This design was run with a modified .lib file in place of the original IHP SG13G2 PDK's. Gate delays, capacitances and power were changed (see the excerpt below), so these are not the results of the original IHP SG13G2. The PDK's .lef, .gds and wire RC files are unchanged.

[config.mk]
export PLATFORM = ihp-sg13g2
export DESIGN_NAME = vga_fb_arbiter_flat
export DESIGN_NICKNAME = d
export VERILOG_FILES = /design/src/rtl/vga_fb_arbiter_pkg.sv /design/src/rtl/vga_fb_arbiter_if.sv /design/src/rtl/vga_fb_arbiter_timing.sv /design/src/rtl/vga_fb_arbiter.sv /design/src/flat_wrapper.sv
export SDC_FILE = /design/constraint.sdc
export NUM_CORES = 1
export LEC_CHECK = 0
export BUFFER_PORTS_ARGS = -buffer_cell sg13g2_buf_2
export CAP_MARGIN = 0
export CORE_AREA = 25 25 120 123
export CTS_BUF_LIST = sg13g2_buf_4 sg13g2_buf_8 sg13g2_buf_16
export DETAILED_ROUTE_END_ITERATION = 8
export DIE_AREA = 0 0 145 148
export HOLD_SLACK_MARGIN = 0.15
export LIB_FILES = /design/modified/sg13g2_stdcell_typ_1p20V_25C.lib
export PLACE_DENSITY = 0.85
export SLEW_MARGIN = 0
export SYNTH_ARGS = -nofsm -noshare
export SYNTH_HDL_FRONTEND = slang
export SYNTH_SLANG_ARGS = --single-unit
[constraint.sdc]
create_clock -name pixel_clk -period 2.8 [get_ports pixel_clk]
set_input_delay 0.42 -clock pixel_clk [delete_from_list [all_inputs] [get_ports pixel_clk]]
set_output_delay 0.42 -clock pixel_clk [all_outputs]
set_load 0.02 [all_outputs]
[src/rtl/vga_fb_arbiter_pkg.sv]
// Shared definitions for the VGA framebuffer arbiter.
// Contents:
//   - default 640x480@60 timing constants
//   - h_total/v_total helpers and a counter-width helper
//   - region_e: the vertical region FSM state (active lines vs. vertical blanking)
package vga_fb_arbiter_pkg;

    localparam int DEF_H_ACTIVE = 640;
    localparam int DEF_H_FP     = 16;
    localparam int DEF_H_SYNC   = 96;
    localparam int DEF_H_BP     = 48;
    localparam int DEF_V_ACTIVE = 480;
    localparam int DEF_V_FP     = 10;
    localparam int DEF_V_SYNC   = 2;
    localparam int DEF_V_BP     = 33;

    typedef enum logic {
        V_ACT   = 1'b0,
        V_BLANK = 1'b1
    } region_e;

    function automatic int h_total(int active, int fp, int sync, int bp);
        return active + fp + sync + bp;
    endfunction

    function automatic int v_total(int active, int fp, int sync, int bp);
        return active + fp + sync + bp;
    endfunction

    // Bits needed to hold 0..total-1.
    function automatic int cnt_w(int total);
        return (total <= 2) ? 1 : $clog2(total);
    endfunction

endpackage

[src/rtl/vga_fb_arbiter_if.sv]
// Bundle of the arbiter's host write port, RAM port and video output.
// Handshake: a host write transfers on a rising edge where host_valid and
// host_ready are both 1. host_ready does not depend on host_valid; once the host
// raises host_valid it keeps host_valid/host_addr/host_data stable until the
// transfer happens. The RAM port has no handshake: mem_en is a one-cycle strobe
// and read data returns on mem_rdata one clock after a read strobe.
// Modports:
//   master - the arbiter (drives host_ready/host_err, the RAM strobe and video)
//   slave  - the environment (host, RAM, DAC)
interface vga_fb_arbiter_if #(
    parameter int PIX_W  = 8,
    parameter int ADDR_W = 19
);
    logic              host_valid;
    logic [ADDR_W-1:0] host_addr;
    logic [PIX_W-1:0]  host_data;
    logic              host_ready;
    logic              host_err;
    logic              err_clr;

    logic              mem_en;
    logic              mem_we;
    logic [ADDR_W-1:0] mem_addr;
    logic [PIX_W-1:0]  mem_wdata;
    logic [PIX_W-1:0]  mem_rdata;

    logic [PIX_W-1:0]  pix_out;
    logic              pix_de;
    logic              h_sync;
    logic              v_sync;
    logic              frame_start;

    modport master (
        input  host_valid, host_addr, host_data, err_clr, mem_rdata,
        output host_ready, host_err, mem_en, mem_we, mem_addr, mem_wdata,
        output pix_out, pix_de, h_sync, v_sync, frame_start
    );

    modport slave (
        output host_valid, host_addr, host_data, err_clr, mem_rdata,
        input  host_ready, host_err, mem_en, mem_we, mem_addr, mem_wdata,
        input  pix_out, pix_de, h_sync, v_sync, frame_start
    );

endinterface

[src/rtl/vga_fb_arbiter_timing.sv]
// Raster timing generator: h/v counters, vertical region FSM and the raw
// (undelayed) decode of the current counter position.
// Ports:
//   pixel_clk, reset  clock and synchronous active-high reset
//   fetch_o           current cycle is an active-video pixel (RAM fetch slot)
//   h_sync_o/v_sync_o raw sync levels for the current position
//   frame_start_o     current position is h=0, v=0
//   region_o          region FSM state (also used for debug)
module vga_fb_arbiter_timing
    import vga_fb_arbiter_pkg::*;
#(
    parameter int H_ACTIVE = DEF_H_ACTIVE,
    parameter int H_FP     = DEF_H_FP,
    parameter int H_SYNC   = DEF_H_SYNC,
    parameter int H_BP     = DEF_H_BP,
    parameter int V_ACTIVE = DEF_V_ACTIVE,
    parameter int V_FP     = DEF_V_FP,
    parameter int V_SYNC   = DEF_V_SYNC,
    parameter int V_BP     = DEF_V_BP,
    parameter bit HS_POL   = 1'b0,
    parameter bit VS_POL   = 1'b0
) (
    input  logic    pixel_clk,
    input  logic    reset,
    output logic    fetch_o,
    output logic    h_sync_o,
    output logic    v_sync_o,
    output logic    frame_start_o,
    output region_e region_o
);

    localparam int H_TOTAL = h_total(H_ACTIVE, H_FP, H_SYNC, H_BP);
    localparam int V_TOTAL = v_total(V_ACTIVE, V_FP, V_SYNC, V_BP);
    localparam int HW      = cnt_w(H_TOTAL);
    localparam int VW      = cnt_w(V_TOTAL);

    logic [HW-1:0] h_cnt_q, h_cnt_d;
    logic [VW-1:0] v_cnt_q, v_cnt_d;
    region_e       region_q, region_d;
    logic          h_wrap;

    assign h_wrap = (h_cnt_q == HW'(H_TOTAL - 1));

    always_comb begin
        h_cnt_d = h_wrap ? '0 : h_cnt_q + HW'(1);
        v_cnt_d = v_cnt_q;
        if (h_wrap) begin
            v_cnt_d = (v_cnt_q == VW'(V_TOTAL - 1)) ? '0 : v_cnt_q + VW'(1);
        end
    end

    // Region only changes at the end of a line, so it always describes the
    // line currently being scanned.
    always_comb begin
        region_d = region_q;
        case (region_q)
            V_ACT: begin
                if (h_wrap && v_cnt_q == VW'(V_ACTIVE - 1)) region_d = V_BLANK;
            end
            V_BLANK: begin
                if (h_wrap && v_cnt_q == VW'(V_TOTAL - 1)) region_d = V_ACT;
            end
            default: region_d = V_ACT;
        endcase
    end

    always_ff @(posedge pixel_clk) begin
        if (reset) begin
            h_cnt_q  <= '0;
            v_cnt_q  <= '0;
            region_q <= V_ACT;
        end else begin
            h_cnt_q  <= h_cnt_d;
            v_cnt_q  <= v_cnt_d;
            region_q <= region_d;
        end
    end

    logic in_hs, in_vs;
    assign in_hs = (h_cnt_q >= HW'(H_ACTIVE + H_FP)) &&
                   (h_cnt_q <= HW'(H_ACTIVE + H_FP + H_SYNC - 1));
    assign in_vs = (v_cnt_q >= VW'(V_ACTIVE + V_FP)) &&
                   (v_cnt_q <= VW'(V_ACTIVE + V_FP + V_SYNC - 1));

    assign fetch_o       = (region_q == V_ACT) && (h_cnt_q < HW'(H_ACTIVE));
    assign h_sync_o      = in_hs ? HS_POL : ~HS_POL;
    assign v_sync_o      = in_vs ? VS_POL : ~VS_POL;
    assign frame_start_o = (h_cnt_q == '0) && (v_cnt_q == '0);
    assign region_o      = region_q;

endmodule

[src/rtl/vga_fb_arbiter.sv]
// Framebuffer RAM arbiter for VGA scan-out plus host writes.
// Every active-video cycle issues a pixel read; every other cycle is a free slot
// in which a host write is granted. Video outputs are delayed one clock so they
// line up with the RAM read data.
// Ports:
//   pixel_clk, reset  sole clock, synchronous active-high reset
//   bus               host write port, RAM port and video outputs (master side)
//   dbg_region_o      region FSM state
module vga_fb_arbiter
    import vga_fb_arbiter_pkg::*;
#(
    parameter int H_ACTIVE = DEF_H_ACTIVE,
    parameter int H_FP     = DEF_H_FP,
    parameter int H_SYNC   = DEF_H_SYNC,
    parameter int H_BP     = DEF_H_BP,
    parameter int V_ACTIVE = DEF_V_ACTIVE,
    parameter int V_FP     = DEF_V_FP,
    parameter int V_SYNC   = DEF_V_SYNC,
    parameter int V_BP     = DEF_V_BP,
    parameter bit HS_POL   = 1'b0,
    parameter bit VS_POL   = 1'b0,
    parameter int PIX_W    = 8,
    parameter int ADDR_W   = 19
) (
    input  logic               pixel_clk,
    input  logic               reset,
    vga_fb_arbiter_if.master   bus,
    output region_e            dbg_region_o
);

    localparam int NPIX = H_ACTIVE * V_ACTIVE;

    logic fetch, hs_raw, vs_raw, fs_raw;

    vga_fb_arbiter_timing #(
        .H_ACTIVE(H_ACTIVE), .H_FP(H_FP), .H_SYNC(H_SYNC), .H_BP(H_BP),
        .V_ACTIVE(V_ACTIVE), .V_FP(V_FP), .V_SYNC(V_SYNC), .V_BP(V_BP),
        .HS_POL(HS_POL), .VS_POL(VS_POL)
    ) u_timing (
        .pixel_clk     (pixel_clk),
        .reset         (reset),
        .fetch_o       (fetch),
        .h_sync_o      (hs_raw),
        .v_sync_o      (vs_raw),
        .frame_start_o (fs_raw),
        .region_o      (dbg_region_o)
    );

    logic [ADDR_W-1:0] fb_addr_q, fb_addr_d, fetch_addr;
    logic              host_err_q, host_err_d;
    logic              de_q, hs_q, vs_q, fs_q;
    logic              free_slot, accept, in_range;

    // Extra top bit so NPIX == 2^ADDR_W still compares correctly.
    assign in_range  = {1'b0, bus.host_addr} < (ADDR_W + 1)'(NPIX);
    assign free_slot = !reset && !fetch;
    assign accept    = bus.host_valid && free_slot;

    // Frame origin restarts the linear scan address without a multiplier.
    assign fetch_addr = fs_raw ? '0 : fb_addr_q;

    always_comb begin
        bus.mem_en    = 1'b0;
        bus.mem_we    = 1'b0;
        bus.mem_addr  = '0;
        bus.mem_wdata = '0;
        fb_addr_d     = fb_addr_q;
        if (!reset && fetch) begin
            bus.mem_en   = 1'b1;
            bus.mem_addr = fetch_addr;
            fb_addr_d    = fetch_addr + ADDR_W'(1);
        end else if (accept && in_range) begin
            bus.mem_en    = 1'b1;
            bus.mem_we    = 1'b1;
            bus.mem_addr  = bus.host_addr;
            bus.mem_wdata = bus.host_data;
        end
    end

    // A new error takes priority over a simultaneous clear.
    always_comb begin
        host_err_d = host_err_q;
        if (accept && !in_range) host_err_d = 1'b1;
        else if (bus.err_clr)    host_err_d = 1'b0;
    end

    always_ff @(posedge pixel_clk) begin
        if (reset) begin
            fb_addr_q  <= '0;
            host_err_q <= 1'b0;
            de_q       <= 1'b0;
            hs_q       <= ~HS_POL;
            vs_q       <= ~VS_POL;
            fs_q       <= 1'b0;
        end else begin
            fb_addr_q  <= fb_addr_d;
            host_err_q <= host_err_d;
            de_q       <= fetch;
            hs_q       <= hs_raw;
            vs_q       <= vs_raw;
            fs_q       <= fs_raw;
        end
    end

    assign bus.host_ready  = free_slot;
    assign bus.host_err    = host_err_q;
    assign bus.pix_de      = de_q;
    assign bus.h_sync      = hs_q;
    assign bus.v_sync      = vs_q;
    assign bus.frame_start = fs_q;
    assign bus.pix_out     = de_q ? bus.mem_rdata : '0;

endmodule

[src/flat_wrapper.sv]
// flat-port wrapper written by rule: the top's interface ports become plain ports
module vga_fb_arbiter_flat import vga_fb_arbiter_pkg::*;
#(
    parameter int H_ACTIVE = DEF_H_ACTIVE,
    parameter int H_FP     = DEF_H_FP,
    parameter int H_SYNC   = DEF_H_SYNC,
    parameter int H_BP     = DEF_H_BP,
    parameter int V_ACTIVE = DEF_V_ACTIVE,
    parameter int V_FP     = DEF_V_FP,
    parameter int V_SYNC   = DEF_V_SYNC,
    parameter int V_BP     = DEF_V_BP,
    parameter bit HS_POL   = 1'b0,
    parameter bit VS_POL   = 1'b0,
    parameter int PIX_W    = 8,
    parameter int ADDR_W   = 19
)
  (pixel_clk, reset, dbg_region_o, bus_host_valid, bus_host_addr, bus_host_data, bus_err_clr, bus_mem_rdata, bus_host_ready, bus_host_err, bus_mem_en, bus_mem_we, bus_mem_addr, bus_mem_wdata, bus_pix_out, bus_pix_de, bus_h_sync, bus_v_sync, bus_frame_start);
  vga_fb_arbiter_if #(.PIX_W(PIX_W), .ADDR_W(ADDR_W)) bus_i ();
  input  logic pixel_clk;
  input  logic reset;
  output region_e dbg_region_o;
  input wire logic [$bits(bus_i.host_valid)-1:0] bus_host_valid;
  input wire logic [$bits(bus_i.host_addr)-1:0] bus_host_addr;
  input wire logic [$bits(bus_i.host_data)-1:0] bus_host_data;
  input wire logic [$bits(bus_i.err_clr)-1:0] bus_err_clr;
  input wire logic [$bits(bus_i.mem_rdata)-1:0] bus_mem_rdata;
  output wire logic [$bits(bus_i.host_ready)-1:0] bus_host_ready;
  output wire logic [$bits(bus_i.host_err)-1:0] bus_host_err;
  output wire logic [$bits(bus_i.mem_en)-1:0] bus_mem_en;
  output wire logic [$bits(bus_i.mem_we)-1:0] bus_mem_we;
  output wire logic [$bits(bus_i.mem_addr)-1:0] bus_mem_addr;
  output wire logic [$bits(bus_i.mem_wdata)-1:0] bus_mem_wdata;
  output wire logic [$bits(bus_i.pix_out)-1:0] bus_pix_out;
  output wire logic [$bits(bus_i.pix_de)-1:0] bus_pix_de;
  output wire logic [$bits(bus_i.h_sync)-1:0] bus_h_sync;
  output wire logic [$bits(bus_i.v_sync)-1:0] bus_v_sync;
  output wire logic [$bits(bus_i.frame_start)-1:0] bus_frame_start;
  assign bus_i.host_valid = bus_host_valid;
  assign bus_i.host_addr = bus_host_addr;
  assign bus_i.host_data = bus_host_data;
  assign bus_i.err_clr = bus_err_clr;
  assign bus_i.mem_rdata = bus_mem_rdata;
  assign bus_host_ready = bus_i.host_ready;
  assign bus_host_err = bus_i.host_err;
  assign bus_mem_en = bus_i.mem_en;
  assign bus_mem_we = bus_i.mem_we;
  assign bus_mem_addr = bus_i.mem_addr;
  assign bus_mem_wdata = bus_i.mem_wdata;
  assign bus_pix_out = bus_i.pix_out;
  assign bus_pix_de = bus_i.pix_de;
  assign bus_h_sync = bus_i.h_sync;
  assign bus_v_sync = bus_i.v_sync;
  assign bus_frame_start = bus_i.frame_start;
  vga_fb_arbiter #(.H_ACTIVE(H_ACTIVE), .H_FP(H_FP), .H_SYNC(H_SYNC), .H_BP(H_BP), .V_ACTIVE(V_ACTIVE), .V_FP(V_FP), .V_SYNC(V_SYNC), .V_BP(V_BP), .HS_POL(HS_POL), .VS_POL(VS_POL), .PIX_W(PIX_W), .ADDR_W(ADDR_W)) u_core (.pixel_clk(pixel_clk), .reset(reset), .bus(bus_i), .dbg_region_o(dbg_region_o));
endmodule
[ihp-sg13g2_excerpts/config.mk]
# Some lines of ihp-sg13g2/config.mk
# A value set with ?= is a default, which the design's own settings replace.
export DONT_USE_CELLS += \
sg13g2_lgcp_1 \
sg13g2_sighold \
sg13g2_slgcp_1 \
sg13g2_dfrbp_2
export CORE_MARGIN ?= 17.5
export PLACE_DENSITY ?= 0.65
export MIN_ROUTING_LAYER    ?= Metal2
export MAX_ROUTING_LAYER    ?= Metal5
[ihp-sg13g2_excerpts/tech.lef]
# Some lines of ihp-sg13g2/lef/sg13g2_tech.lef
LAYER Metal2
  TYPE ROUTING ;
  DIRECTION VERTICAL ;
  PITCH 0.48 ;
  WIDTH 0.20 ;
END Metal2
LAYER Metal3
  TYPE ROUTING ;
  DIRECTION HORIZONTAL ;
  PITCH 0.42 ;
  WIDTH 0.20 ;
END Metal3
LAYER Metal4
  TYPE ROUTING ;
  DIRECTION VERTICAL ;
  PITCH 0.48 ;
  WIDTH 0.20 ;
END Metal4
LAYER Metal5
  TYPE ROUTING ;
  DIRECTION HORIZONTAL ;
  PITCH 0.42 ;
  WIDTH 0.20 ;
END Metal5
# Some lines of ihp-sg13g2/lef/sg13g2_stdcell.lef
SITE CoreSite
  CLASS CORE ;
  SIZE 0.48 BY 3.78 ;
END CoreSite
[ihp-sg13g2_excerpts/setRC.tcl]
# Some lines of ihp-sg13g2/setRC.tcl
# Resistance in kohm and capacitance in pF, per um of wire. Final timing uses extracted values instead.
set_layer_rc -layer Metal2 -resistance 2.53519E-03 -capacitance 1.69121E-04
set_layer_rc -layer Metal3 -resistance 1.54329E-03 -capacitance 1.82832E-04
set_layer_rc -layer Metal4 -resistance 6.31424E-04 -capacitance 1.66454E-04
set_layer_rc -layer Metal5 -resistance 6.84051E-04 -capacitance 8.57431E-05
set_wire_rc -signal -resistance 2.07259E-03 -capacitance 1.73072E-04
set_wire_rc -clock -resistance 2.48603E-03 -capacitance 1.44812E-04
[ihp-sg13g2_excerpts/modified/cells.lib]
/* Modified .lib (not the original IHP SG13G2 values) */
/* An excerpt, not the whole library; the values are the modified ones that the flow read. Cells:
   for some kinds of gate, the type with the most total area after synthesis of the first run. It
   also covers part of the worst setup path after layout of the first run. Some of that path's arcs
   have their delay table, with only the index points near the path's slews and loads. Of an arc's
   conditions, only those that set its delay on the path are kept. Further tables are examples, with
   their first few index points only. Other cells, attributes and tables are omitted. */
/* /design/modified/sg13g2_stdcell_typ_1p20V_25C.lib (modified) */
library (sg13g2_stdcell_typ_1p20V_25C) {
  delay_model : table_lookup;
  capacitive_load_unit (1,pf);
  leakage_power_unit : "1pW";
  time_unit : "1ns";
  voltage_unit : "1V";
  nom_voltage : 1.2;
  power_lut_template (POWER_7x7ds1) {
    variable_1 : input_transition_time;
    variable_2 : total_output_net_capacitance;
  }
  lu_table_template (TIMING_DELAY_7x7ds1) {
    variable_1 : input_net_transition;
    variable_2 : total_output_net_capacitance;
  }
  power_lut_template (passive_POWER_7x1ds1) {
    variable_1 : input_transition_time;
  }
  cell (sg13g2_a21oi_1) {
    area : 9.072;
    cell_leakage_power : 178.584;
    pin (Y) {
      direction : "output";
      function : "!((A1*A2)+B1)";
      max_capacitance : 0.3;
    }
    pin (A1) {
      direction : "input";
      capacitance : 0.00277281;
    }
    pin (A2) {
      direction : "input";
      capacitance : 0.00280553;
    }
    pin (B1) {
      direction : "input";
      capacitance : 0.00264803;
    }
  }
  cell (sg13g2_a21oi_2) {
    area : 14.5152;
    pin (Y) {
      direction : "output";
      function : "!((A1*A2)+B1)";
      max_capacitance : 0.6;
      timing () {
        related_pin : "A2";
        timing_sense : negative_unate;
        timing_type : combinational;
        cell_fall (TIMING_DELAY_7x7ds1) {
          index_1 ("0.0186, 0.0966, 0.174");
          index_2 ("0.001, 0.0468");
          values ( \
            "0.0329873, 0.111719", \
            "0.0556474, 0.142003", \
            "0.0701756, 0.16814" \
          );
        }
      }
    }
    pin (A1) {
      direction : "input";
      capacitance : 0.005348;
    }
    pin (A2) {
      direction : "input";
      capacitance : 0.00559386;
    }
    pin (B1) {
      direction : "input";
      capacitance : 0.0051889;
    }
  }
  cell (sg13g2_and2_1) {
    area : 9.072;
    cell_leakage_power : 238.065;
    pin (X) {
      direction : "output";
      function : "(A*B)";
      max_capacitance : 0.3;
    }
    pin (A) {
      direction : "input";
      capacitance : 0.00231373;
    }
    pin (B) {
      direction : "input";
      capacitance : 0.00230787;
    }
  }
  cell (sg13g2_and4_1) {
    area : 14.5152;
    pin (X) {
      direction : "output";
      function : "(A*B*C*D)";
      max_capacitance : 0.3;
      timing () {
        related_pin : "D";
        timing_sense : positive_unate;
        timing_type : combinational;
        cell_rise (TIMING_DELAY_7x7ds1) {
          index_1 ("0.0186, 0.0966, 0.174");
          index_2 ("0.0234, 0.039, 0.0648");
          values ( \
            "0.162436, 0.195671, 0.24851", \
            "0.183119, 0.216261, 0.269204", \
            "0.198868, 0.232002, 0.284973" \
          );
        }
      }
    }
    pin (A) {
      direction : "input";
      capacitance : 0.00215649;
    }
    pin (B) {
      direction : "input";
      capacitance : 0.00227117;
    }
    pin (C) {
      direction : "input";
      capacitance : 0.00226698;
    }
    pin (D) {
      direction : "input";
      capacitance : 0.00227423;
    }
  }
  cell (sg13g2_buf_1) {
    area : 7.2576;
    pin (X) {
      direction : "output";
      function : "A";
      max_capacitance : 0.3;
      timing () {
        related_pin : "A";
        timing_sense : positive_unate;
        timing_type : combinational;
        cell_fall (TIMING_DELAY_7x7ds1) {
          index_1 ("0.0186, 0.0966, 0.174");
          index_2 ("0.0234, 0.039");
          values ( \
            "0.113286, 0.149913", \
            "0.149243, 0.185939", \
            "0.171637, 0.208448" \
          );
        }
      }
    }
    pin (A) {
      direction : "input";
      capacitance : 0.00210495;
    }
  }
  cell (sg13g2_buf_8) {
    area : 23.5872;
    cell_leakage_power : 907.424;
    pin (X) {
      direction : "output";
      function : "A";
      max_capacitance : 2.4;
    }
    pin (A) {
      direction : "input";
      capacitance : 0.00796618;
    }
  }
  cell (sg13g2_dfrbpq_1) {
    area : 48.9888;
    cell_leakage_power : 888.298;
    pin (Q) {
      direction : "output";
      function : "IQ";
      max_capacitance : 0.3;
      timing () {
        related_pin : "CLK";
        timing_sense : non_unate;
        timing_type : rising_edge;
        cell_fall (TIMING_DELAY_7x7ds1) {
          index_1 ("0.0186, 0.0966");
          index_2 ("0.001, 0.0234, 0.039");
          values ( \
            "0.128057, 0.173568, 0.202297", \
            "0.159272, 0.204888, 0.23373" \
          );
        }
      }
    }
    pin (CLK) {
      direction : "input";
      capacitance : 0.00216035;
      internal_power () {
        rise_power (passive_POWER_7x1ds1) {
          index_1 ("0.0186, 0.0966, 0.174");
          values ( \
            "0.0115991, 0.0111935, 0.0112212" \
          );
        }
      }
    }
    pin (D) {
      direction : "input";
      capacitance : 0.0011073;
    }
    pin (RESET_B) {
      direction : "input";
      capacitance : 0.00396759;
    }
    ff (IQ,IQN) {
      clear : "RESET_B'";
      clocked_on : "CLK";
      next_state : "D";
    }
  }
  cell (sg13g2_inv_1) {
    area : 5.4432;
    cell_leakage_power : 107.105;
    pin (Y) {
      direction : "output";
      function : "!(A)";
      max_capacitance : 0.3;
      timing () {
        related_pin : "A";
        timing_sense : negative_unate;
        timing_type : combinational;
        cell_rise (TIMING_DELAY_7x7ds1) {
          index_1 ("0.0186, 0.0966");
          index_2 ("0.001, 0.0234");
          values ( \
            "0.0162461, 0.0670686", \
            "0.0314684, 0.100629" \
          );
        }
      }
    }
    pin (A) {
      direction : "input";
      capacitance : 0.00212191;
    }
  }
  cell (sg13g2_mux2_1) {
    area : 18.144;
    cell_leakage_power : 630.628;
    pin (X) {
      direction : "output";
      function : "(!S*A0)+(S*A1)";
      max_capacitance : 0.3;
      timing () {
        related_pin : "A0";
        timing_sense : positive_unate;
        timing_type : combinational;
        cell_rise (TIMING_DELAY_7x7ds1) {
          index_1 ("0.0186, 0.0966, 0.174");
          index_2 ("0.001, 0.0234, 0.039");
          values ( \
            "0.0707639, 0.134018, 0.173778", \
            "0.102573, 0.166126, 0.205972", \
            "0.12422, 0.188572, 0.228546" \
          );
        }
      }
    }
    pin (A0) {
      direction : "input";
      capacitance : 0.00241908;
    }
    pin (A1) {
      direction : "input";
      capacitance : 0.00250961;
    }
    pin (S) {
      direction : "input";
      capacitance : 0.00439377;
    }
  }
  cell (sg13g2_nand2_1) {
    area : 7.2576;
    cell_leakage_power : 216.113;
    pin (Y) {
      direction : "output";
      function : "!(A*B)";
      max_capacitance : 0.3;
      timing () {
        related_pin : "B";
        timing_sense : negative_unate;
        timing_type : combinational;
        cell_rise (TIMING_DELAY_7x7ds1) {
          index_1 ("0.0966, 0.174");
          index_2 ("0.001, 0.0234");
          values ( \
            "0.0355209, 0.0907616", \
            "0.0448378, 0.114308" \
          );
        }
      }
    }
    pin (A) {
      direction : "input";
      capacitance : 0.00282821;
    }
    pin (B) {
      direction : "input";
      capacitance : 0.00291856;
    }
  }
  cell (sg13g2_nor2_1) {
    area : 7.2576;
    cell_leakage_power : 127.702;
    pin (Y) {
      direction : "output";
      function : "!(A+B)";
      max_capacitance : 0.3;
      internal_power () {
        related_pin : "B";
        rise_power (POWER_7x7ds1) {
          index_1 ("0.0186, 0.0966");
          index_2 ("0.001, 0.0234, 0.039");
          values ( \
            "0.00272673, 0.00323673, 0.0032398", \
            "0.0026249, 0.00292754, 0.0029709" \
          );
        }
      }
    }
    pin (A) {
      direction : "input";
      capacitance : 0.00252376;
    }
    pin (B) {
      direction : "input";
      capacitance : 0.00242282;
    }
  }
  cell (sg13g2_nor4_1) {
    area : 10.8864;
    pin (Y) {
      direction : "output";
      function : "!(A+B+C+D)";
      max_capacitance : 0.3;
      timing () {
        related_pin : "B";
        timing_sense : negative_unate;
        timing_type : combinational;
        cell_rise (TIMING_DELAY_7x7ds1) {
          index_1 ("0.0186, 0.0966");
          index_2 ("0.001, 0.0234");
          values ( \
            "0.0665838, 0.22669", \
            "0.081621, 0.242464" \
          );
        }
      }
    }
    pin (A) {
      direction : "input";
      capacitance : 0.002479;
    }
    pin (B) {
      direction : "input";
      capacitance : 0.00249249;
    }
    pin (C) {
      direction : "input";
      capacitance : 0.00246703;
    }
    pin (D) {
      direction : "input";
      capacitance : 0.00235105;
    }
  }
  cell (sg13g2_o21ai_1) {
    area : 9.072;
    cell_leakage_power : 234.284;
    pin (Y) {
      direction : "output";
      function : "!((A1+A2)*B1)";
      max_capacitance : 0.3;
      timing () {
        related_pin : "B1";
        timing_sense : negative_unate;
        timing_type : combinational;
        when : "(!A1 * A2)";
        cell_fall (TIMING_DELAY_7x7ds1) {
          index_1 ("0.0186, 0.0966");
          index_2 ("0.001, 0.0234");
          values ( \
            "0.0241207, 0.0990826", \
            "0.0405418, 0.130275" \
          );
        }
      }
      internal_power () {
        related_pin : "B1";
        rise_power (POWER_7x7ds1) {
          index_1 ("0.0186, 0.0966, 0.174");
          index_2 ("0.001, 0.0234");
          values ( \
            "0.00198506, 0.00258703", \
            "0.00180529, 0.00231037", \
            "0.00197909, 0.00214082" \
          );
        }
      }
    }
    pin (A1) {
      direction : "input";
      capacitance : 0.00313554;
    }
    pin (A2) {
      direction : "input";
      capacitance : 0.00310676;
    }
    pin (B1) {
      direction : "input";
      capacitance : 0.00298496;
    }
  }
  cell (sg13g2_or4_1) {
    area : 14.5152;
    cell_leakage_power : 338.818;
    pin (X) {
      direction : "output";
      function : "(A+B+C+D)";
      max_capacitance : 0.3;
      timing () {
        related_pin : "A";
        timing_sense : positive_unate;
        timing_type : combinational;
        cell_rise (TIMING_DELAY_7x7ds1) {
          index_1 ("0.0186, 0.0966");
          index_2 ("0.001, 0.0234, 0.039");
          values ( \
            "0.071603, 0.145422, 0.192259", \
            "0.117268, 0.190925, 0.237777" \
          );
        }
      }
    }
    pin (A) {
      direction : "input";
      capacitance : 0.00248434;
    }
    pin (B) {
      direction : "input";
      capacitance : 0.00239726;
    }
    pin (C) {
      direction : "input";
      capacitance : 0.00236581;
    }
    pin (D) {
      direction : "input";
      capacitance : 0.002287;
    }
  }
  cell (sg13g2_tiehi) {
    area : 7.2576;
    cell_leakage_power : 82.4539;
    pin (L_HI) {
      direction : "output";
      function : "1";
    }
  }
  cell (sg13g2_xor2_1) {
    area : 14.5152;
    cell_leakage_power : 428.775;
    pin (X) {
      direction : "output";
      function : "(A^B)";
      max_capacitance : 0.3;
      timing () {
        related_pin : "A";
        timing_sense : non_unate;
        timing_type : combinational;
        cell_rise (TIMING_DELAY_7x7ds1) {
          index_1 ("0.0186, 0.0966");
          index_2 ("0.001, 0.0234, 0.039");
          values ( \
            "0.0393466, 0.127747, 0.188292", \
            "0.0585175, 0.149924, 0.210666" \
          );
        }
      }
    }
    pin (A) {
      direction : "input";
      capacitance : 0.00563036;
    }
    pin (B) {
      direction : "input";
      capacitance : 0.0050329;
    }
  }
}
Results with the modified .lib:
# Use of the excerpt's cells after synthesis of the first run
# cell_type count total_area_um2
set synth_cells_by_type {}
lappend synth_cells_by_type {dfrbpq_1 45 2204.5}
lappend synth_cells_by_type {o21ai_1 33 299.4}
lappend synth_cells_by_type {nor2_1 34 246.8}
lappend synth_cells_by_type {nand2_1 32 232.2}
lappend synth_cells_by_type {and2_1 25 226.8}
lappend synth_cells_by_type {xor2_1 14 203.2}
lappend synth_cells_by_type {a21oi_1 19 172.4}
lappend synth_cells_by_type {inv_1 27 147.0}
lappend synth_cells_by_type {or4_1 5 72.6}
lappend synth_cells_by_type {buf_8 3 70.8}
lappend synth_cells_by_type {and4_1 4 58.1}
lappend synth_cells_by_type {a21oi_2 3 43.5}
lappend synth_cells_by_type {nor4_1 3 32.7}
lappend synth_cells_by_type {buf_1 4 29.0}
lappend synth_cells_by_type {mux2_1 1 18.1}
lappend synth_cells_by_type {tiehi 1 7.3}
lappend synth_cells_by_type {{types not in the excerpt (17)} 88 965.1}
lappend synth_cells_by_type {{all cells} 341 5029.3}

# Worst setup path after layout of the first run, arc by arc
# With extracted wires. A load is pins plus wire; the timer also models wire resistance, so a delay can differ from the table's value at that load.
dict set report layout_path_start {
  kind {register to output}
  launch_clk_at_ns 0.2283
}
# cell_type arc edge_in_out wire_delay_in_ns input_slew_ns fanout output_load_pF cell_delay_ns
set layout_path_arcs {}
lappend layout_path_arcs {dfrbpq_1 CLK->Q rise->fall 0.0000 0.0416 6 0.0265 0.1882}
lappend layout_path_arcs {nor4_1 B->Y fall->rise 0.0005 0.0722 1 0.0057 0.1109}
lappend layout_path_arcs {and4_1 D->X rise->rise 0.0001 0.0934 5 0.0251 0.1857}
lappend layout_path_arcs {buf_1 A->X rise->rise 0.0004 0.0875 6 0.0365 0.1906}
lappend layout_path_arcs {a21oi_2 A2->Y rise->fall 0.0002 0.1618 6 0.0217 0.1113}
lappend layout_path_arcs {buf_1 A->X fall->fall 0.0001 0.0853 6 0.0273 0.1530}
lappend layout_path_arcs {buf_1 A->X fall->fall 0.0002 0.0954 8 0.0294 0.1626}
lappend layout_path_arcs {nand2_1 B->Y fall->rise 0.0001 0.1019 1 0.0053 0.0469}
lappend layout_path_arcs {o21ai_1 B1->Y rise->fall 0.0001 0.0336 1 0.0043 0.0387}
lappend layout_path_arcs {buf_2 A->X fall->fall 0.0000 0.0403 1 0.0250 0.1084}
dict set report layout_path_end {
  arrival_time_ns 1.5266
  required_ns 2.3800
  slack_ns 0.8534
}

Results with the modified .lib:
==> results, run 1 <==
- The flow ran to the end, and the final reports show no timing, DRC or antenna violations.
- The mapped netlist covers 0.00503 mm^2.
- The die outline height is 148 um.
- The post-route clock skew is 7.84 ps.
- The maximum achievable frequency is 514 MHz.
- After detailed routing, the average wire length per cell comes to 22.8 um.
- Among all flip-flop cells after synthesis, the most frequent one is sg13g2_dfrbpq_1.
- The total power of the final layout is 1.28 mW.
- Post-CTS repair changed the size of 0 cells.
- The synthesized design contains 45 register bits.
- At the end of routability-driven placement, the weighted congestion stood at 0.606.
- The area growth from synthesis to layout is 23.2%.
- The total DRC errors in the routed layout is 0.
- The post-CTS repair timing setup buffer count is 0.
- Setup repair after global routing left no endpoint under its margin.
- Global routing used 0.194% of the available Metal4 tracks.
- STA classifies the critical path endpoint as an output port.
- The class of the tightest hold or removal check is reg2reg.
- After detailed routing, the number of vias per cell comes to 5.71.
- The initial utilization of the core area, before any placement, comes to 56.3%.
- The total number of clock tree sinks is 45.
- The clock tree from TritonCTS is built.
- The number of max-slew violations in the final report was 0.
- The top cell type by area accounts for 43.8% of the synthesized area.
- Summed over all nets, the half-perimeter wirelength after detailed placement is 9060 um.
- Timing analysis after detailed placement gives a worst setup slack of 968 ps.
- At the later pin of the worst-skew pair, clock insertion delay measures 240 ps.
- Including well taps, the total number of placed cells is 472.
- The global-route Metal2 utilization is 17.7%.
- Buffers placed on the I/O ports in this run total 82.
- The buffer cell driving the clock tree root is sg13g2_buf_4.
- Across all layers, the routed design uses 2,764 vias.
- The number of routed nets with antenna violations is 0.
- The first TritonRoute pass finished after 4 iterations.
- In the final layout, the share of cells above drive strength 1 is 20.5%.
- The worst IR drop on VDD is 2.02 mV.
- The normalized max-slew margin is 91.5%.
- Ranked by total cell area, the synthesized netlist is headed by sg13g2_dfrbpq_1 (44%), sg13g2_o21ai_1 (6.0%), sg13g2_nor2_1 (4.9%).
- 0 antenna diodes ended up in the layout.
- The count of synthesis-stage warnings from yosys is 1.
- The dominant combinational cell family by area after synthesis is simple AND/OR/NAND/NOR gates.
- Buffers inserted during clock tree synthesis total 9.
- Clock-pin slew was measured on the worst setup and hold paths at 40 ps.
- The worst hold slack across all endpoints is 239 ps.
- Among all cell types in the netlist, the one instantiated most often is sg13g2_dfrbpq_1.
- The smallest clock period supported by the final layout is computed as 1950 ps.
- Of the total synthesized cell area, the portion taken by XOR and XNOR cells is 5.77%.
- The critical register-to-register path endpoint is u_core.fb_addr_q[13].
- The initial antenna violation count is 0.
- The classification of the worst setup path is reg2out.
- For the worst setup path, the data arrival time is 1530 ps.
- In the post-route analysis, the smallest setup slack over all paths is 853 ps.
- The maximum count of clock buffers along a single path is 2.
- Setup violations remaining at the end of the flow were counted as 0.
- The number of instances on the worst hold path is 2.
- Registers take 0.00220 mm^2.
- The final core area utilization is 69.3%.
- Ranked by instance count, the synthesized netlist is headed by sg13g2_dfrbpq_1 (45), sg13g2_nor2_1 (34), sg13g2_o21ai_1 (33).
- The number of global-route vias before repair is 2,648.
- The post-synthesis mux area share is 0.361%.
- The slew at the pin closest to its max-slew limit is 214 ps.
- For this run, the post-layout net count is 522.
- The number of hold buffers added after cts is 0.
- Summing all placed instances gives a cell area of 0.00605 mm^2.
- The die covers 0.0215 mm^2.
- The endpoint of the worst hold-timing path is u_core.bus.host_err.
- The biggest area contributor in the post-synthesis netlist is sg13g2_dfrbpq_1.
- The routed design has 11,000 um of wire.
- The maximum net fanout on the critical path is 8.
- The horizontal die dimension is 145 um.
- 83 I/O pins were placed.
- In the global route stage, overall resource usage came out at 7.01%.
- The portion of the clock cycle consumed by the worst path in the final layout is 69.5%.
- The post-synthesis share of cell area spent on and, or, nand and nor gates is 29.3%.
- The post-route cell area is 0.00620 mm^2.
- The detailed router finished its first iteration with 254 violations.
- The initialized floorplan defines 25 standard-cell rows.
- Counting distinct cell types in the post-synthesis netlist gives 33.
- Max-cap violations in this run came to 0.
- Synthesis produced 341 cells.
- The static leakage is 306 nW.
- For the worst flop-to-flop path, the logic depth is 8.
- The total overflow reported by the global router is 0.
- The multi-input logic area is 0.00247 mm^2.
- The cell area power density is 206 mW/mm^2.
- Summing the areas of all compound-gate instances in the mapped netlist gives 13.6% of the synthesized area.
- The sum of negative setup slack is 0 ps.
- The required arrival time at the worst endpoint is 2380 ps.
- The sequential cell area fraction in the yosys report is 43.8%.
- The global-route wire length before repair is 17,200 um.
- STA classifies the critical path startpoint as a flip-flop.
- The most used routing layer is Metal2.
- The region available for standard cell placement spans 0.00894 mm^2.
- The H-tree generated during clock tree synthesis spans 3 levels.
- Entering global routing, the biggest net connects 9 pins.
- The number of well-tap cells placed is 0.
- The count of endpoints failing hold in the final timing report is 0.
- The number of inserted filler cells in the final layout is 456.
- The non-filler instance count after layout is 484.
- The number of max-fanout violations in the final report was 0.
- For flop-to-flop paths, the worst setup slack is 1460 ps.
- The synthesized area per cell is 14.7 um^2.
- The startpoint identified for the worst hold timing path is u_core.bus.host_err.
- The startpoint identified for the worst register-to-register timing path is u_core.u_timing.h_cnt_q[0].
- For this run, global-route usage on Metal3 was measured as 11.1%.
## cell usage in the layout (no fill, tap or decap), drive strengths merged, types with 5 or more instances in the layout
cell	instances
a21o	8
tiehi	45
a21oi	22
xnor2	6
buf	111
and2	25
o21ai	33
nor2	34
nand2	33
a22oi	5
nand4	19
inv	32
nor3	6
nand3	16
nand3b	6
xor2	14
or4	5
dfrbpq	45
## worst max-delay path: stages, from the launching register on
cell	delay, ps
sg13g2_dfrbpq_1	190
sg13g2_nor4_1	110
sg13g2_and4_1	190
sg13g2_buf_1	190
sg13g2_a21oi_2	110
sg13g2_buf_1	150
sg13g2_buf_1	160
sg13g2_nand2_1	50
sg13g2_o21ai_1	40
sg13g2_buf_2	110
## how the worst max path moves through the flow
| stage | cells after the start | slack [ps] | endpoint | start |
|---|---|---|---|---|
| after global placement | 9 | 1030 | bus_mem_addr[7] | reset |
| after detailed placement | 9 | 970 | bus_mem_addr[6] | reset |
| after floorplan | 6 | 1280 | bus_mem_addr[11] | reset |
| after global routing | 9 | 740 | bus_mem_addr[5] | u_core.u_timing.h_cnt_q[0] |
| after CTS | 9 | 860 | bus_mem_addr[6] | u_core.u_timing.h_cnt_q[0] |
| final | 9 | 850 | bus_mem_addr[6] | u_core.u_timing.h_cnt_q[0] |
## report_power, final
part | internal, mW | switching (mW)
sequential | 0.926 | 0.0109
combinational | 0.0445 | 0.0622
clock | 0.109 | 0.125
## state kept, by name (all words and copies together) (netlist names)
name	cells
u_core.bus.frame_start	1
u_core.bus.h_sync	1
u_core.bus.host_err	1
u_core.bus.pix_de	1
u_core.bus.v_sync	1
u_core.fb_addr_q	19
u_core.u_timing.h_cnt_q	10
u_core.u_timing.region_o	1
u_core.u_timing.v_cnt_q	10
## metal layers
metal	routed length [um]	vias to the layer above
Metal1	-	1438
Metal3	5070	75
Metal4	332	0
Metal2	5620	1251
Metal5	0	-
## area by class of cell
class	instances	area share, %
multi-input cells	251	39.8
flip-flops and latches	45	35.6
repair buffers	102	14.3
tie cells	45	5.27
inverters	29	2.61
clock buffers	9	2.11
clock inverters	3	0.264
## kinds of logic (layout without fill, tap and decap cells)
logic type | Yosys count | count (layout)
AND/OR/NAND/NOR | 161 | 161
flip-flops | 45 | 45
AO/OA/AOI/OAI | 69 | 69
multiplexers | 1 | 1
buffers and inverters | 44 | 143
XOR/XNOR | 20 | 20
other | 1 | 45
Note: power is estimated with default switching activity, not from simulation.
==> inputs of run 2 (changes only) <==
--- a/config.mk
+++ b/config.mk
@@ -5,15 +5,16 @@
 export SDC_FILE = /design/constraint.sdc
 export NUM_CORES = 1
 export LEC_CHECK = 0
+export ABC_AREA = 1
 export BUFFER_PORTS_ARGS = -buffer_cell sg13g2_buf_2
 export CAP_MARGIN = 0
-export CORE_AREA = 25 25 120 123
+export CORE_AREA = 25 25 122 125
 export CTS_BUF_LIST = sg13g2_buf_4 sg13g2_buf_8 sg13g2_buf_16
 export DETAILED_ROUTE_END_ITERATION = 8
-export DIE_AREA = 0 0 145 148
+export DIE_AREA = 0 0 147 150
 export HOLD_SLACK_MARGIN = 0.15
 export LIB_FILES = /design/modified/sg13g2_stdcell_typ_1p20V_25C.lib
-export PLACE_DENSITY = 0.85
+export PLACE_DENSITY = 0.81
 export SLEW_MARGIN = 0
 export SYNTH_ARGS = -nofsm -noshare
 export SYNTH_HDL_FRONTEND = slang
==> constraint.sdc (replaced) <==
create_clock -name pixel_clk -period 2 [get_ports pixel_clk]
set_input_delay 0.3 -clock pixel_clk [delete_from_list [all_inputs] [get_ports pixel_clk]]
set_output_delay 0.3 -clock pixel_clk [all_outputs]
set_load 0.02 [all_outputs]
Results with the modified .lib:
==> run 2 against run 1 <==
Combinational power increased by 35%; die area grew 2.7%; largest power group unchanged; utilization fell by 4.2 points; largest cell class unchanged; highest routed layer is now Metal5; critical endpoint is now bus_mem_addr[4].
==> results, run 2 <==
- The signal arrival time at the worst endpoint is 1290 ps (-240 ps).
- The post-synthesis xor/xnor area fraction came to 0.877% (-4.9 points).
- The tree is rooted in a sg13g2_buf_4.
- The sequential cell area fraction in the yosys report is 44.4% (+0.58 points).
- TritonCTS built the clock tree.
- The overall track demand over capacity in global routing is 6.78% (-0.24 points).
- The type of destination of the critical path is an output port.
- The global-route wire length before repair is 16,900 um (-1.6%).
- The placeable core area is 0.00948 mm^2 (+6.1%).
- The number of I/O port buffers is 82 (unchanged).
- The number of antenna cells inserted is 0 (unchanged).
- For this run, the leading register cell type out of synthesis is sg13g2_dfrbpq_1.
- The quantity of gates resized following cts came to 0 (unchanged).
- By area, the combinational part of the netlist is dominated by simple AND/OR/NAND/NOR gates.
- The post-synthesis mux area share came to 0% (-0.36 points).
- The sum of negative setup slack is 0 ps (unchanged).
- The count of pins on the block boundary came to 83 (unchanged).
- The portion of the clock cycle consumed by the worst path in the final layout is 79.7%.
- The detailed-router iteration count before antenna repair is 4 (unchanged).
- The cell area power density was 286 mW/mm^2 (+39%).
- The area overhead of the layout relative to synthesis is 24.3%.
- The via count normalized by instance count is 5.31 (-7.0%).
- The number of routed nets with antenna violations was 0 (unchanged).
- The number of instances in the placed design is 510 (+8.1%).
- The number of max-fanout violations in the final report came to 0 (unchanged).
- The worst IR drop on VDD is 2.31 mV (+14%).
- The post-synthesis cell area is 0.00496 mm^2 (-1.3%).
- The top routing layer in use is Metal5.
- The total number of clock tree sinks is 45 (unchanged).
- The area enclosed by the die boundary came to 0.0221 mm^2 (+2.7%).
- The launch instance of the worst min-delay path is u_core.u_timing.h_cnt_q[0].
- The most numerous cell in the Yosys netlist is sg13g2_nor2_1.
- The cell count after synthesis was 382 (+12%).
- The number of nets in the layout was 560 (+7.3%).
- The final wirelength is 10,800 um (-2.1%).
- The total number of vias is 2,772 (+0.29%).
- The synthesized area per cell is 13.0 um^2 (-12%).
- In the layout the commonest cells are sg13g2_buf_2 (83), sg13g2_inv_1 (63), sg13g2_nor2_1 (61), sg13g2_nand2_1 (49).
- In this run the worst hold path is classified as reg2reg.
- The Metal3 wire length is 5080 um (about the same).
- The number of global-route vias before repair was 2,703 (+2.1%).
- In this run the critical register-to-register path is launched from u_core.u_timing.h_cnt_q[5].
- The maximum count of clock buffers along a single path is 2 (unchanged).
- The register clock-pin slew on the reported worst setup and hold paths is 40 ps (about the same).
- Walking the worst path, the cells encountered are inv_1, nor2_1, inv_1, nand3_1, inv_1, nor2_1, nand2_1, inv_1, nand2_1, inv_1, buf_1, a21o_1, buf_2.
- The placer's final routability congestion estimate is 0.625 (+3.0%).
- The initial antenna violation count is 0 (unchanged).
- The total power of the final layout is 1.77 mW (+38%).
- The die outline height is 150 um (+1.4%).
- The wire length on Metal4 is 319 um (-3.9%).
- The post-detailed-route wirelength per cell is 20.7 um (-9.3%).
- The number of flip-flops under the largest register name is 19 (unchanged).
- The wire length on Metal2 is 5340 um (-4.9%).
- The static leakage is 344 nW (+12%).
- Timing would allow up to 628 MHz.
- By count the netlist is led by sg13g2_nor2_1 (61), sg13g2_inv_1 (60), sg13g2_nand2_1 (49).
- The register containing the most flip-flops in the final layout is u_core.fb_addr_q.
- The biggest cell delay along the critical path was 180 ps (about the same).
- The classification of the worst setup path is reg2out.
- The total overflow reported by the global router is 0 (unchanged).
- Summed over all instances, the cell type with the most area after synthesis is sg13g2_dfrbpq_1.
- The effective utilization at floorplan is 52.4% (-3.9 points).
- The number of setup violations in the final report is 0 (unchanged).
- The slew at the pin closest to its max-slew limit was 163 ps (-51.8 ps).
- The slowest stage of the critical path belongs to the cell sg13g2_buf_1.
- The H-tree level count is 3 (unchanged).
- The flop and latch count out of synthesis is 45 (unchanged).
- The initial detailed-routing violation count is 180 (-29%).
- The count of synthesis-stage warnings from yosys is 1 (unchanged).
- Tracing the worst setup path back leads to its startpoint at u_core.u_timing.h_cnt_q[9].
- In this design, the critical path's most frequently occurring cell is sg13g2_inv_1.
- The number of buffers inserted during clock tree synthesis came to 9 (unchanged).
- The unique cell type count in the Yosys netlist is 26 (-21%).
- The number of core rows was 26 (+4.0%).
- The post-CTS repair timing setup buffer count came to 0 (unchanged).
- The required arrival time at the worst endpoint was 1700 ps (-680 ps).
- In the post-synthesis netlist, the biggest area contributors are sg13g2_dfrbpq_1 (44%), sg13g2_nor2_1 (8.9%), sg13g2_nor3_1 (7.9%).
- The non-filler instance count after layout is 522 (+7.9%).
- The maximum number of pins on one net before global-route repair came to 9 (unchanged).
- The number of well-tap cells placed is 0 (unchanged).
- The most common cell after layout, fill and taps aside is sg13g2_buf_2.
- The number of violations of the max-capacitance limit is 0 (unchanged).
- The number of hold buffers added after cts is 0 (unchanged).
- The fraction of layout cells with a size suffix above 1 was 20.9% (+0.43 points).
- The post-route clock skew is 6.46 ps (-1.38 ps).
- The normalized max-slew margin is 93.5% (+2.1 points).
- The area fraction of the dominant cell type after synthesis is 44.4% (+0.58 points).
- The compound-cell area share of the yosys netlist is 8.33% (-5.3 points).
- The number of max-slew violations in the final report is 0 (unchanged).
- The detailed-placement wirelength estimate was 9160 um (+1.1%).
- The total DRC errors in the routed layout is 0 (unchanged).
- The horizontal die dimension came to 147 um (+1.4%).
- The post-synthesis share of cell area spent on and, or, nand and nor gates came to 37.0% (+7.7 points).
- The time the final worst path needs with I/O delays and setup is 1590 ps.
- The worst-skew pair later-pin latency was 240 ps (about the same).
- The largest registers in the layout are u_core.fb_addr_q x19, u_core.u_timing.h_cnt_q x10, u_core.u_timing.v_cnt_q x10.
- The post-route cell area is 0.00617 mm^2 (-0.38%).
- The placed cell area is 0.00603 mm^2 (-0.39%).
- The maximum net fanout on the critical path was 8 (unchanged).
- Setup repair after global routing left no endpoint under its margin.
- STA classifies the critical path startpoint as a flip-flop.
- The run finished with clean final reports.
- The count of endpoints failing hold in the final timing report was 0 (unchanged).
## run 2: changes by cell type in the layout (fill, tap and decap cells not counted), sizes merged, moves of 10 or more
cell / delta
o21ai: -10
xor2: -14
nor2b: +22
nand2: +19
nor2: +29
nand4: -14
and2: -25
a21oi: -11
inv: +35
nor3: +44
## run 2: area by class of cell
type                    count  area, um^2
repair buffers             96         847
clock buffers               9         131
fillers                   521        3310
multi-input cells         260        2290
flip-flops and latches     45        2200
clock inverters             3        16.3
tie cells                  45         327
inverters                  64         356
## run 2: power by group
| group | internal, mW | switching (mW) |
|---|---|---|
| Combinational | 0.0608 | 0.0830 |
| Clock | 0.153 | 0.173 |
| Sequential | 1.29 | 0.00796 |
## run 2: kinds of logic after synthesis
family | Yosys count
flops | 45
compound gates | 43
buf+inv | 76
other cells | 1
simple gates | 214
xor+xnor | 3
## run 2: per-stage QoR
step                hold WS, ps  setup slack [ps]  util [%]
floorplan                   187               708         -
global placement            199               660      63.5
detailed placement          209               627      63.5
CTS                         221               359      65.1
global route                226               206      65.1
finish                      217               407      65.1
## run 2: per-layer routing
metal,vias to the layer above,global-route usage (%)
Metal1,1489,-
Metal2,1220,17.0
Metal3,59,10.9
Metal4,4,0
Metal5,-,0
## run 2: critical path: cells and delay by family (launching register included)
kind / cells / cell delay (ps)
buf+inv: 7 / 510
simple gates: 5 / 260
flops: 1 / 170
compound gates: 1 / 110
## run 2: worst paths after layout
kind                                      to  slack, ps  depth (start not counted)
setup / recovery             bus_mem_addr[4]        410                         13
hold / removal    u_core.u_timing.h_cnt_q[0]        220                          1
setup reg to reg        u_core.fb_addr_q[16]        670                         16
hold reg to reg   u_core.u_timing.h_cnt_q[0]        220                          1
